===== config.mk =====
export PLATFORM = ihp-sg13g2
export DESIGN_NAME = parity_mem_writer
export DESIGN_NICKNAME = d
export VERILOG_FILES = /design/src/rtl/parity_mem_writer.sv
export SDC_FILE = /design/constraint.sdc
export NUM_CORES = 1
export LEC_CHECK = 0
export BUFFER_PORTS_ARGS = -buffer_cell sg13g2_buf_2
export CAP_MARGIN = 15
export CORE_UTILIZATION = 50
export DETAILED_ROUTE_END_ITERATION = 6
export PLACE_DENSITY = 0.87
export SYNTH_ARGS = -nofsm -noshare
export SYNTH_HDL_FRONTEND = slang
export SYNTH_SLANG_ARGS = --single-unit

===== constraint.sdc =====
create_clock -name clock -period 1.21 [get_ports clock]
set_clock_uncertainty 0.05 [all_clocks]
set_input_delay 0.121 -clock clock [delete_from_list [all_inputs] [get_ports clock]]
set_output_delay 0.121 -clock clock [all_outputs]
set_load 0.02 [all_outputs]

===== src/rtl/parity_mem_writer.sv =====
// parity_mem_writer: fills a two-bank 8x8 data+parity memory from a valid/ready byte stream.
// Latency: 1 cycle from accept to registered write strobe; addresses from a wrapping counter.
// Backpressure: in_ready is high only in FILL and drops after the 16th byte; define PARITY_INJECT_EN for inj_en/inj_addr.
module parity_mem_writer #(
   parameter int DATA_W = 8,
   parameter int ADDR_W = 4,
   parameter int DEPTH  = 16
) (
   input  logic              clock,
   input  logic              reset,
   input  logic              start,
   input  logic              clear,
   input  logic [DATA_W-1:0] in_data,
   input  logic              in_valid,
`ifdef PARITY_INJECT_EN
   input  logic [ADDR_W-1:0] inj_addr,
   input  logic              inj_en,
`endif
   output logic              in_ready,
   output logic              wr_en,
   output logic [ADDR_W-1:0] wr_addr,
   output logic [DATA_W-1:0] wr_data,
   output logic              wr_parity,
   output logic [ADDR_W:0]   count,
   output logic              done
);

   typedef enum logic [1:0] {IDLE, FILL, FULL} state_t;

   localparam logic [ADDR_W-1:0] LAST_ADDR = ADDR_W'(DEPTH - 1);

   state_t            state;
   logic [ADDR_W-1:0] addr;
   logic              inject;

`ifdef PARITY_INJECT_EN
   assign inject = inj_en && (addr == inj_addr);
`else
   assign inject = 1'b0;
`endif

   always_ff @(posedge clock or negedge reset) begin
      if (!reset) begin
         state     <= IDLE;
         addr      <= '0;
         count     <= '0;
         in_ready  <= 1'b0;
         done      <= 1'b0;
         wr_en     <= 1'b0;
         wr_addr   <= '0;
         wr_data   <= '0;
         wr_parity <= 1'b0;
      end else if (clear) begin
         // Abort wins over start and drops any byte presented this cycle.
         state    <= IDLE;
         addr     <= '0;
         count    <= '0;
         in_ready <= 1'b0;
         done     <= 1'b0;
         wr_en    <= 1'b0;
      end else begin
         wr_en <= 1'b0;
         case (state)
            IDLE: begin
               if (start) begin
                  state    <= FILL;
                  addr     <= '0;
                  count    <= '0;
                  in_ready <= 1'b1;
               end
            end
            FILL: begin
               if (in_valid && in_ready) begin
                  wr_en     <= 1'b1;
                  wr_addr   <= addr;
                  wr_data   <= in_data;
                  wr_parity <= (^in_data) ^ inject;
                  addr      <= addr + 1'b1;
                  count     <= count + 1'b1;
                  if (addr == LAST_ADDR) begin
                     state    <= FULL;
                     in_ready <= 1'b0;
                     done     <= 1'b1;
                  end
               end
            end
            FULL: begin
               if (start) begin
                  state    <= FILL;
                  addr     <= '0;
                  count    <= '0;
                  done     <= 1'b0;
                  in_ready <= 1'b1;
               end
            end
            default: begin
               state    <= IDLE;
               in_ready <= 1'b0;
               done     <= 1'b0;
            end
         endcase
      end
   end

endmodule


# After elaboration in Yosys (flattened, before gate mapping)
# Index checks and enable logic that the tools add are counted.
totals:
  reg_bits: 27
  inputBits: 13
  out_inout_bits: 21
  romBits: 0
  n_memories: 0
  elab_cells: 55
  mem_bits_rw: 0
  latch_bits: 0
classes:
  n_reduce_logical: 9
  n_mux: 26
  shift: 0
  addsub: 2
  multipliers: 0
  n_lt_le_gt_ge: 0
  div_mod_pow: 0
  n_eq_ne: 8
  n_bitwise: 1
op_table:
  columns: ["operator", "n"]
  rows:
  - ["$mux W5", 3]
  - ["$mux W4", 3]
  - ["$mux W1", 11]
  - ["$pmux W5 S2", 1]
  - ["$ne A3 B3 Y1 const B", 3]
  - ["$reduce_and A3 Y1", 3]
  - ["$mux W2", 4]
  - ["$pmux W4 S2", 1]
  - ["$reduce_xor A8 Y1", 1]
  - ["$add A5 B1 Y5 const B", 1]
  - ["$add A4 B1 Y4 const B", 1]
  - ["$eq A4 B4 Y1 const B", 1]
  - ["$pmux W2 S2", 1]
  - ["$reduce_and A4 Y1", 1]
  - ["$ne A3 B1 Y1 const B", 1]
  - ["$pmux W1 S3", 1]
  - ["$reduce_bool A3 Y1", 1]
  - ["$eq A2 B1 Y1 const B", 1]
  - ["$eq A2 B2 Y1 const B", 1]
  - ["$logic_not A2 Y1", 1]
  - ["$ne A2 B2 Y1 const B", 1]
  - ["$pmux W1 S2", 1]
  - ["$reduce_or A2 Y1", 1]
  - ["$logic_and A1 B1 Y1", 1]
  - ["$not A1 Y1", 1]

# Logic depth before layout (Yosys ltp)
# Gate-level depths: netlist of run 1.
depth:
  depth_word: 5
  ltp_mapped: 7

# Worst setup path before layout of run 1
# Ideal clock, no wire load.
synth_path:
  path_kind: "register to register"
  start: "register in_ready"
  end: "register count[4]"
  path_stages_with_launch: 6
  arrival_ps: 815
  setup_slack_ps: 226
  required_ps: 1041
  path_cell_list: "dfrbpq_1 > nor2b_1 > a221oi_1 > buf_4 > a21o_1 > a21o_1"
synth_between:
  elab_chain_len: 3
synth_rtl:
  columns: ["item", "line_no", "text"]
  rows:
  - ["start: declaration", "19", "output logic in_ready,"]
  - ["start signal: assignment", "47", "in_ready <= 1'b0;"]
  - ["start signal: assignment", "58", "in_ready <= 1'b0;"]
  - ["start signal: assignment", "69", "in_ready <= 1'b1;"]
  - ["$logic_and A1 B1 Y1", "73", "if (in_valid && in_ready) begin"]
  - ["$ne A3 B3 Y1 (no line)", null, null]
  - ["$reduce_and A3 Y1 (no line)", null, null]
  - ["end signal: assignment", "79", "count <= count + 1'b1;"]
  - ["end: declaration", "24", "output logic [ADDR_W:0] count,"]
# Every way passes these cells.
# A chain may end at the register's enable or synchronous reset.

# Worst setup path after layout of run 1
layout_path:
  start: "register in_ready"
  end: "register addr[2]"
layout_between:
  elab_chain_len: 3
layout_rtl:
  columns: ["item", "line_no", "text"]
  rows:
  - ["$logic_and A1 B1 Y1", "73", null]
  - ["$ne A3 B3 Y1 (no line)", null, null]
  - ["$reduce_and A3 Y1 (no line)", null, null]
  - ["end signal: assignment", "78", "addr <= addr + 1'b1;"]
  - ["end: declaration", "33", "logic [ADDR_W-1:0] addr;"]
# Every way passes these cells.

==> results.md, run 1 <==
* Yosys top cell area share at 0.573
* Slew Viols, Final at 0
* Setup_tns at 0 ns
* # diodes at 0
* Relative slew margins at 0.873
* Ranking of synthesized cells by area: dfrbpq_1 57%, mux2_1 5.7%, xnor2_1 4.6%, o21ai_1 4.5%, a21o_1 4.0%
* Mux cell area share after synthesis at 0.0930
* Switching Share at 0.187
* Simple-gate area share of the yosys netlist at 0.121
* Total I/O pin count at 34
* Grt ovf at 0
* Cell-internal power at 1.49 mW
* Vias in the first global route at 968
* Combinational family with the most area after synthesis: simple AND/OR/NAND/NOR gates
* Postcts setup bufs at 0
* Finish-stage setup viols at 0
* Maximum clock rate at 898 MHz
* Core ar. at 4260 um^2
* Initial antenna violation count at 0
* Worst slack at placement at 0.0916 ns
* Ratio of cells with drive above 1 in the final layout at 0.318
* Outcome: finished, final reports clean
* Multi-input logic area at 809 um^2
* PnR worst setup slack at 0.0968 ns
* WL/cell at 24.6 um
* Via count at 893
* Worst-skew pair later-pin latency at 0.20 ns
* Syn nets at 117
* Area leader, netlist: dfrbpq_1
* RSZ-0062 raised after global routing: no
* GRT Util Overall at 0.0516
* Layout area overhead at 14.3%
* Pin count of the biggest net entering global routing at 9
* Unique masters post-synth at 26
* CP endpoint kind: flop
* Measured slew at the worst slew-check pin at 0.319 ns
* Remaining DRCs at 0
* First-pass GRT wire length at 5900 um
* Total Die Area at 10,300 um^2
* Hpwl dp at 3010 um
* Sequential Area at 1270 um^2
* Root buffer cell: buf_2
* Clock group share of total power at 0.140
* Sequential power share at 0.711
* Die X-Extent at 102 um
* Comb power frac at 0.149
* Setup CP Type: flop to flop
* Post-synthesis xor/xnor area fraction at 0.0457
* R2r setup slk at 0.1 ns
* Drt total wl at 3640 um
* Iter 0 DRT Violations at 47
* Initial cell density of the core at 0.523
* Worst setup path startpoint: in_ready$_DFFE_PN0P_
* Ys Warns at 1
* Fin crit period at 1.11 ns
* Startpoint types: flop
* Final ANT Viol Nets at 0
* Port Buffers at 33
* Seq/Total Area, Yosys at 0.573
* Mapped Area at 2220 um^2
* 1st-pass router iterations at 4
* MaxCap Viol Count at 0
* Clock Path Buffers at 2
* Max FO, Critical Path at 5
* Post-Syn Instances at 104
* Syn Area/Cell at 21.4 um^2
* CTS sink cnt at 26
* Filler Cell Count at 222
* GPL Wtd Cong at 0.514
* Hold Fails Final Rpt at 0
* Pwr/cell area at 722 nW/um^2
* Via-to-Cell Ratio at 6.03
* Tap Count at 0
* Leakage power figure at 121 nW
* Commonest non-fill, non-tap cell in the layout: buf_2
* Worst endpoint required time at 1.23 ns
* Max VDD drop at 0.00354 V
* Worst Hold Class: primary input to asynchronous set/reset pin
* Register bit total from synthesis at 26
* Num CTS Buffers at 5
* Switching power at 0.343 mW
* FP Rows at 17
* Die Height at 102 um
* Compound-Gate Fraction of Synth Area at 0.104
* CTS tree: done
* Worst r2r dst: addr[2]$_DFFE_PN0P_
* Max-fanout violation count at 0
* Layout Nets at 161
* Clock transition at the registers of the reported paths at 0.07 ns
* Tcrit/Tclk final at 0.920
* FF-to-FF path depth at 5
* Worst flop-to-flop path startpoint: in_ready$_DFFE_PN0P_
* Worst EP arrival at 1.13 ns
* Commonest non-fill, non-tap cells in the layout: 40 x buf_2, 26 x dfrbpq_1, 11 x o21ai_1
* H-tree Lvls at 2
-- timing repair --
item                       4_1_cts  5_1_grt
gates resized for setup          0        1
setup endpoints to repair        0        6
hold buffers                     0        0
-- stage by stage --
step | instance area (um^2) | hold slack [ns] | power (mW) | cells | util
after CTS | 2540 | 0.0578 | 1.85 | 148 | 0.597
after floorplan | 2220 | 0.168 | 1.49 | 104 | -
after global placement | 2480 | 0.224 | 1.60 | 141 | 0.584
final | 2540 | 0.0617 | 1.83 | 148 | 0.597
after detailed placement | 2480 | 0.237 | 1.60 | 141 | 0.584
after global routing | 2540 | 0.0414 | 1.90 | 148 | 0.597
-- flip-flops by register name, summed over array words and instances, names as in the netlist --
| signal | flops |
|---|---|
| state | 1 |
| wr_addr | 4 |
| done | 1 |
| wr_parity | 1 |
| count | 5 |
| wr_en | 1 |
| addr | 4 |
| in_ready | 1 |
| wr_data | 8 |
-- power by group through the flow --
stage,logic (mW),registers (mW),clock network (mW)
floorplan,0.112,1.38,0
global placement,0.269,1.33,0
detailed placement,0.275,1.33,0
CTS,0.276,1.31,0.266
global route,0.295,1.31,0.294
finish,0.273,1.30,0.257
-- metal layers --
layer / global-route usage / vias to the layer above / share of wire / wire (um)
Metal5: 0 / - / 0.0033 / 12
Metal4: 0 / 2 / 0.024 / 87
Metal3: 0.0781 / 22 / 0.43 / 1560
Metal2: 0.136 / 401 / 0.54 / 1980
Metal1: - / 468 / - / -
-- cells in the mapped netlist --
cell / number
nand4_1: 1
buf_4: 1
nor3_1: 8
nand2b_2: 1
mux2_1: 7
nand2_1: 7
inv_8: 1
a221oi_1: 1
nand3b_1: 1
mux2_2: 4
buf_16: 1
or2_1: 2
o21ai_1: 11
and2_1: 1
dfrbpq_1: 26
nor2_1: 3
buf_8: 2
and3_1: 1
a22oi_1: 1
a21o_1: 7
xnor2_1: 7
nor2b_1: 1
nand3_1: 2
nand2b_1: 2
a21oi_1: 2
inv_1: 3
-- worst max-delay path by stage --
stage	end	slack, ns	depth (start not counted)
floorplan	count[4]$_DFFE_PN0P_	0.23	5
global placement	wr_data[6]$_DFFE_PN0P_	0.15	4
detailed placement	wr_addr[2]$_DFFE_PN0P_	0.09	4
CTS	wr_addr[2]$_DFFE_PN0P_	0.07	4
global route	count[2]$_DFFE_PN0P_	0.01	6
finish	addr[2]$_DFFE_PN0P_	0.1	5
-- cell type report --
class,instances,share of cell area
clock buffers,5,0.0178
clock inverters,2,0.00428
inverters,4,0.0136
multi-input cells,70,0.318
flip-flops and latches,26,0.501
repair buffers,41,0.145
-- critical path, stage by stage (launching register included) --
cell and delay (ns):
dfrbpq_1 0.23, nor2b_1 0.11, a221oi_1 0.29, buf_2 0.18, o21ai_1 0.07, o21ai_1 0.05
-- cell families (layout without fill, tap and decap cells) --
| kind of cell | Yosys count | in the layout |
|---|---|---|
| XOR/XNOR | 7 | 7 |
| AND/OR/NAND/NOR | 30 | 30 |
| AO/OA/AOI/OAI | 22 | 22 |
| buffers and inverters | 8 | 52 |
| multiplexers | 11 | 11 |
| flip-flops | 26 | 26 |
Note: power is estimated with default switching activity, not from simulation.
==> run 2, diff against run 1 <==
--- a/config.mk
+++ b/config.mk
@@ -10,6 +10,7 @@
 export CORE_UTILIZATION = 50
 export DETAILED_ROUTE_END_ITERATION = 6
 export PLACE_DENSITY = 0.87
+export RECOVER_POWER = 100
 export SYNTH_ARGS = -nofsm -noshare
 export SYNTH_HDL_FRONTEND = slang
 export SYNTH_SLANG_ARGS = --single-unit
==> run 2 against run 1 <==
  * Via count increased by 1.6%
  * Sequential power about the same
  * First-iteration DRC count increased by 17%
  * Final area decreased by 1.6%
  * Maximum frequency about the same
  * Wire length decreased by 0.25%
  * Count of clock-buffer cells in the layout unchanged
  * Core utilization decreased by 0.94 points
  * Largest cell class unchanged
==> results.md, run 2 (synthesis results as in run 1) <==
* Outcome: finished, final reports clean
* Tcrit/Tclk final at 0.919 (about the same)
* FP Rows at 17 (unchanged)
* Hpwl dp at 3010 um (unchanged)
* Die Height at 102 um (unchanged)
* Layout area overhead at 12.5%
* Total Die Area at 10,300 um^2 (unchanged)
* Slowest cell on the critical path: dfrbpq_1
* CP endpoint kind: flop
* Finish-stage setup viols at 0 (unchanged)
* Port Buffers at 33 (unchanged)
* Iter 0 DRT Violations at 55 (+17%)
* Startpoint types: flop
* Vias in the first global route at 968 (unchanged)
* RSZ-0062 raised after global routing: no
* Num CTS Buffers at 5 (unchanged)
* Post-CTS Hold Buffers at 0 (unchanged)
* Max-fanout violation count at 0 (unchanged)
* GRT Util Overall at 0.0516 (unchanged)
* Sequential Area at 1270 um^2 (unchanged)
* Relative slew margins at 0.872 (about the same)
* Max incr delay on CP at 0.22 ns (-0.07 ns)
* H-tree Lvls at 2 (unchanged)
* Maximum clock rate at 899 MHz (about the same)
* MaxCap Viol Count at 0 (unchanged)
* Layout Nets at 161 (unchanged)
* WL/cell at 24.5 um (-0.25%)
* Worst setup path end: count[2]$_DFFE_PN0P_
* Measured slew at the worst slew-check pin at 0.320 ns (+0.00135 ns)
* Worst r2r dst: count[2]$_DFFE_PN0P_
* Leakage power figure at 121 nW (+0.17%)
* Fin crit period at 1.11 ns (-0.000795 ns)
* Via-to-Cell Ratio at 6.13 (+1.6%)
* Tap Count at 0 (unchanged)
* # diodes at 0 (unchanged)
* CTS tree: done
* Most Frequent Cell on Critical Path: a21o_1
* Total I/O pin count at 34 (unchanged)
* Die X-Extent at 102 um (unchanged)
* Filler Cell Count at 231 (+4.1%)
* Root buffer cell: buf_2
* Clock transition at the registers of the reported paths at 0.07 ns (about the same)
* CTS sink cnt at 26 (unchanged)
* Worst endpoint required time at 1.25 ns (+0.02 ns)
* Final ANT Viol Nets at 0 (unchanged)
* 1st-pass router iterations at 4 (unchanged)
* Core ar. at 4260 um^2 (unchanged)
* Max VDD drop at 0.00354 V (about the same)
* Commonest non-fill, non-tap cell in the layout: buf_1
* Clock Path Buffers at 2 (unchanged)
* First-pass GRT wire length at 5900 um (unchanged)
* Most flops, register: wr_data
* Worst-skew pair later-pin latency at 0.20 ns (about the same)
* Via count at 907 (+1.6%)
* Commonest non-fill, non-tap cells in the layout: 27 x buf_1, 26 x dfrbpq_1, 18 x buf_2
* Number of flip-flops in the largest register at 8 (unchanged)
* Hold Fails Final Rpt at 0 (unchanged)
* Pin count of the biggest net entering global routing at 9 (unchanged)
* R2r setup slk at 0.1 ns (about the same)
* Worst EP arrival at 1.15 ns (+0.02 ns)
* Ratio of cells with drive above 1 in the final layout at 0.169 (-0.149)
* Initial cell density of the core at 0.523 (unchanged)
* FF-to-FF path depth at 6 (+1)
* Initial antenna violation count at 0 (unchanged)
* Remaining DRCs at 0 (unchanged)
* Worst flop-to-flop path startpoint: state[1]$_DFFE_PN0P_
* Worst-path cell chain: nand2b_2 -> or2_1 -> buf_4 -> inv_8 -> a21o_1 -> a21o_1
* GPL Wtd Cong at 0.514 (unchanged)
* Multi-input logic area at 809 um^2 (unchanged)
* Largest registers: wr_data: 8 flops, count: 5 flops
* Slew Viols, Final at 0 (unchanged)
* Setup_tns at 0 ns (unchanged)
* Worst setup path startpoint: state[1]$_DFFE_PN0P_
* Max FO, Critical Path at 7 (+2)
* Drt total wl at 3630 um (-0.25%)
* Power, Total at 1.81 mW (-1.2%)
* Setup CP Type: flop to flop
* Grt ovf at 0 (unchanged)
* Pwr/cell area at 725 nW/um^2 (+0.42%)
* Worst Hold Class: primary input to flop
[run 2: cell count changes in the layout (fill, tap and decap cells not counted)]
cell,delta
buf_2,-22
buf_1,+22
[run 2: power by group]
group	switching [mW]	total [mW]	internal (mW)
Sequential	0.0308	1.30	1.27
Clock	0.169	0.257	0.0881
Combinational	0.141	0.253	0.112
Total	0.341	1.81	1.47
[run 2: routing by layer]
metal   vias to the layer above  GRT usage  wire length [um]
Metal5                        -          0                29
Metal4                        3          0                89
Metal3                       22     0.0781              1550
Metal2                      414      0.136              1960
Metal1                      468          -                 -
[run 2: final cells by class]
cell class | instances | area share
flip-flops and latches | 26 | 0.509
multi-input cells | 70 | 0.323
repair buffers | 41 | 0.131
clock buffers | 5 | 0.0181
inverters | 4 | 0.0138
clock inverters | 2 | 0.00435
[run 2: timing repair]
item,in CTS,in global routing
setup buffers,0,0
endpoints found under the setup margin,0,6
resized for setup,0,1
[run 2: how the worst min path moves through the flow]
stage / slack, ns / cells past startpoint / startpoint / to
6_report: 0.07 / 2 / in_data[5] / wr_data[5]$_DFFE_PN0P_
5_1_grt: 0.04 / 2 / in_data[5] / wr_data[5]$_DFFE_PN0P_
4_1_cts: 0.06 / 1 / reset / count[4]$_DFFE_PN0P_
3_5_place_dp: 0.24 / 2 / wr_parity$_DFFE_PN0P_ / wr_parity$_DFFE_PN0P_
3_3_place_gp: 0.22 / 2 / wr_parity$_DFFE_PN0P_ / wr_parity$_DFFE_PN0P_
2_1_floorplan: 0.17 / 0 / reset / addr[0]$_DFFE_PN0P_
[run 2: stage by stage]
stage	worst slack, ns	cells	cell area, um^2	hold WS (ns)	util
2_1_floorplan	0.226	104	2220	0.168	-
3_3_place_gp	0.147	141	2480	0.224	0.584
3_5_place_dp	0.0916	141	2480	0.237	0.584
4_1_cts	0.0668	148	2540	0.0578	0.597
5_1_grt	0.0111	148	2500	0.0441	0.588
6_report	0.0976	148	2500	0.0672	0.588
[run 2: worst max-delay path, delay by kind of cell, from the launching register on]
| family | cells | cell delay (ns) |
|---|---|---|
| buf+inv | 2 | 0.17 |
| compound gates | 2 | 0.19 |
| flops | 1 | 0.22 |
| simple gates | 2 | 0.37 |
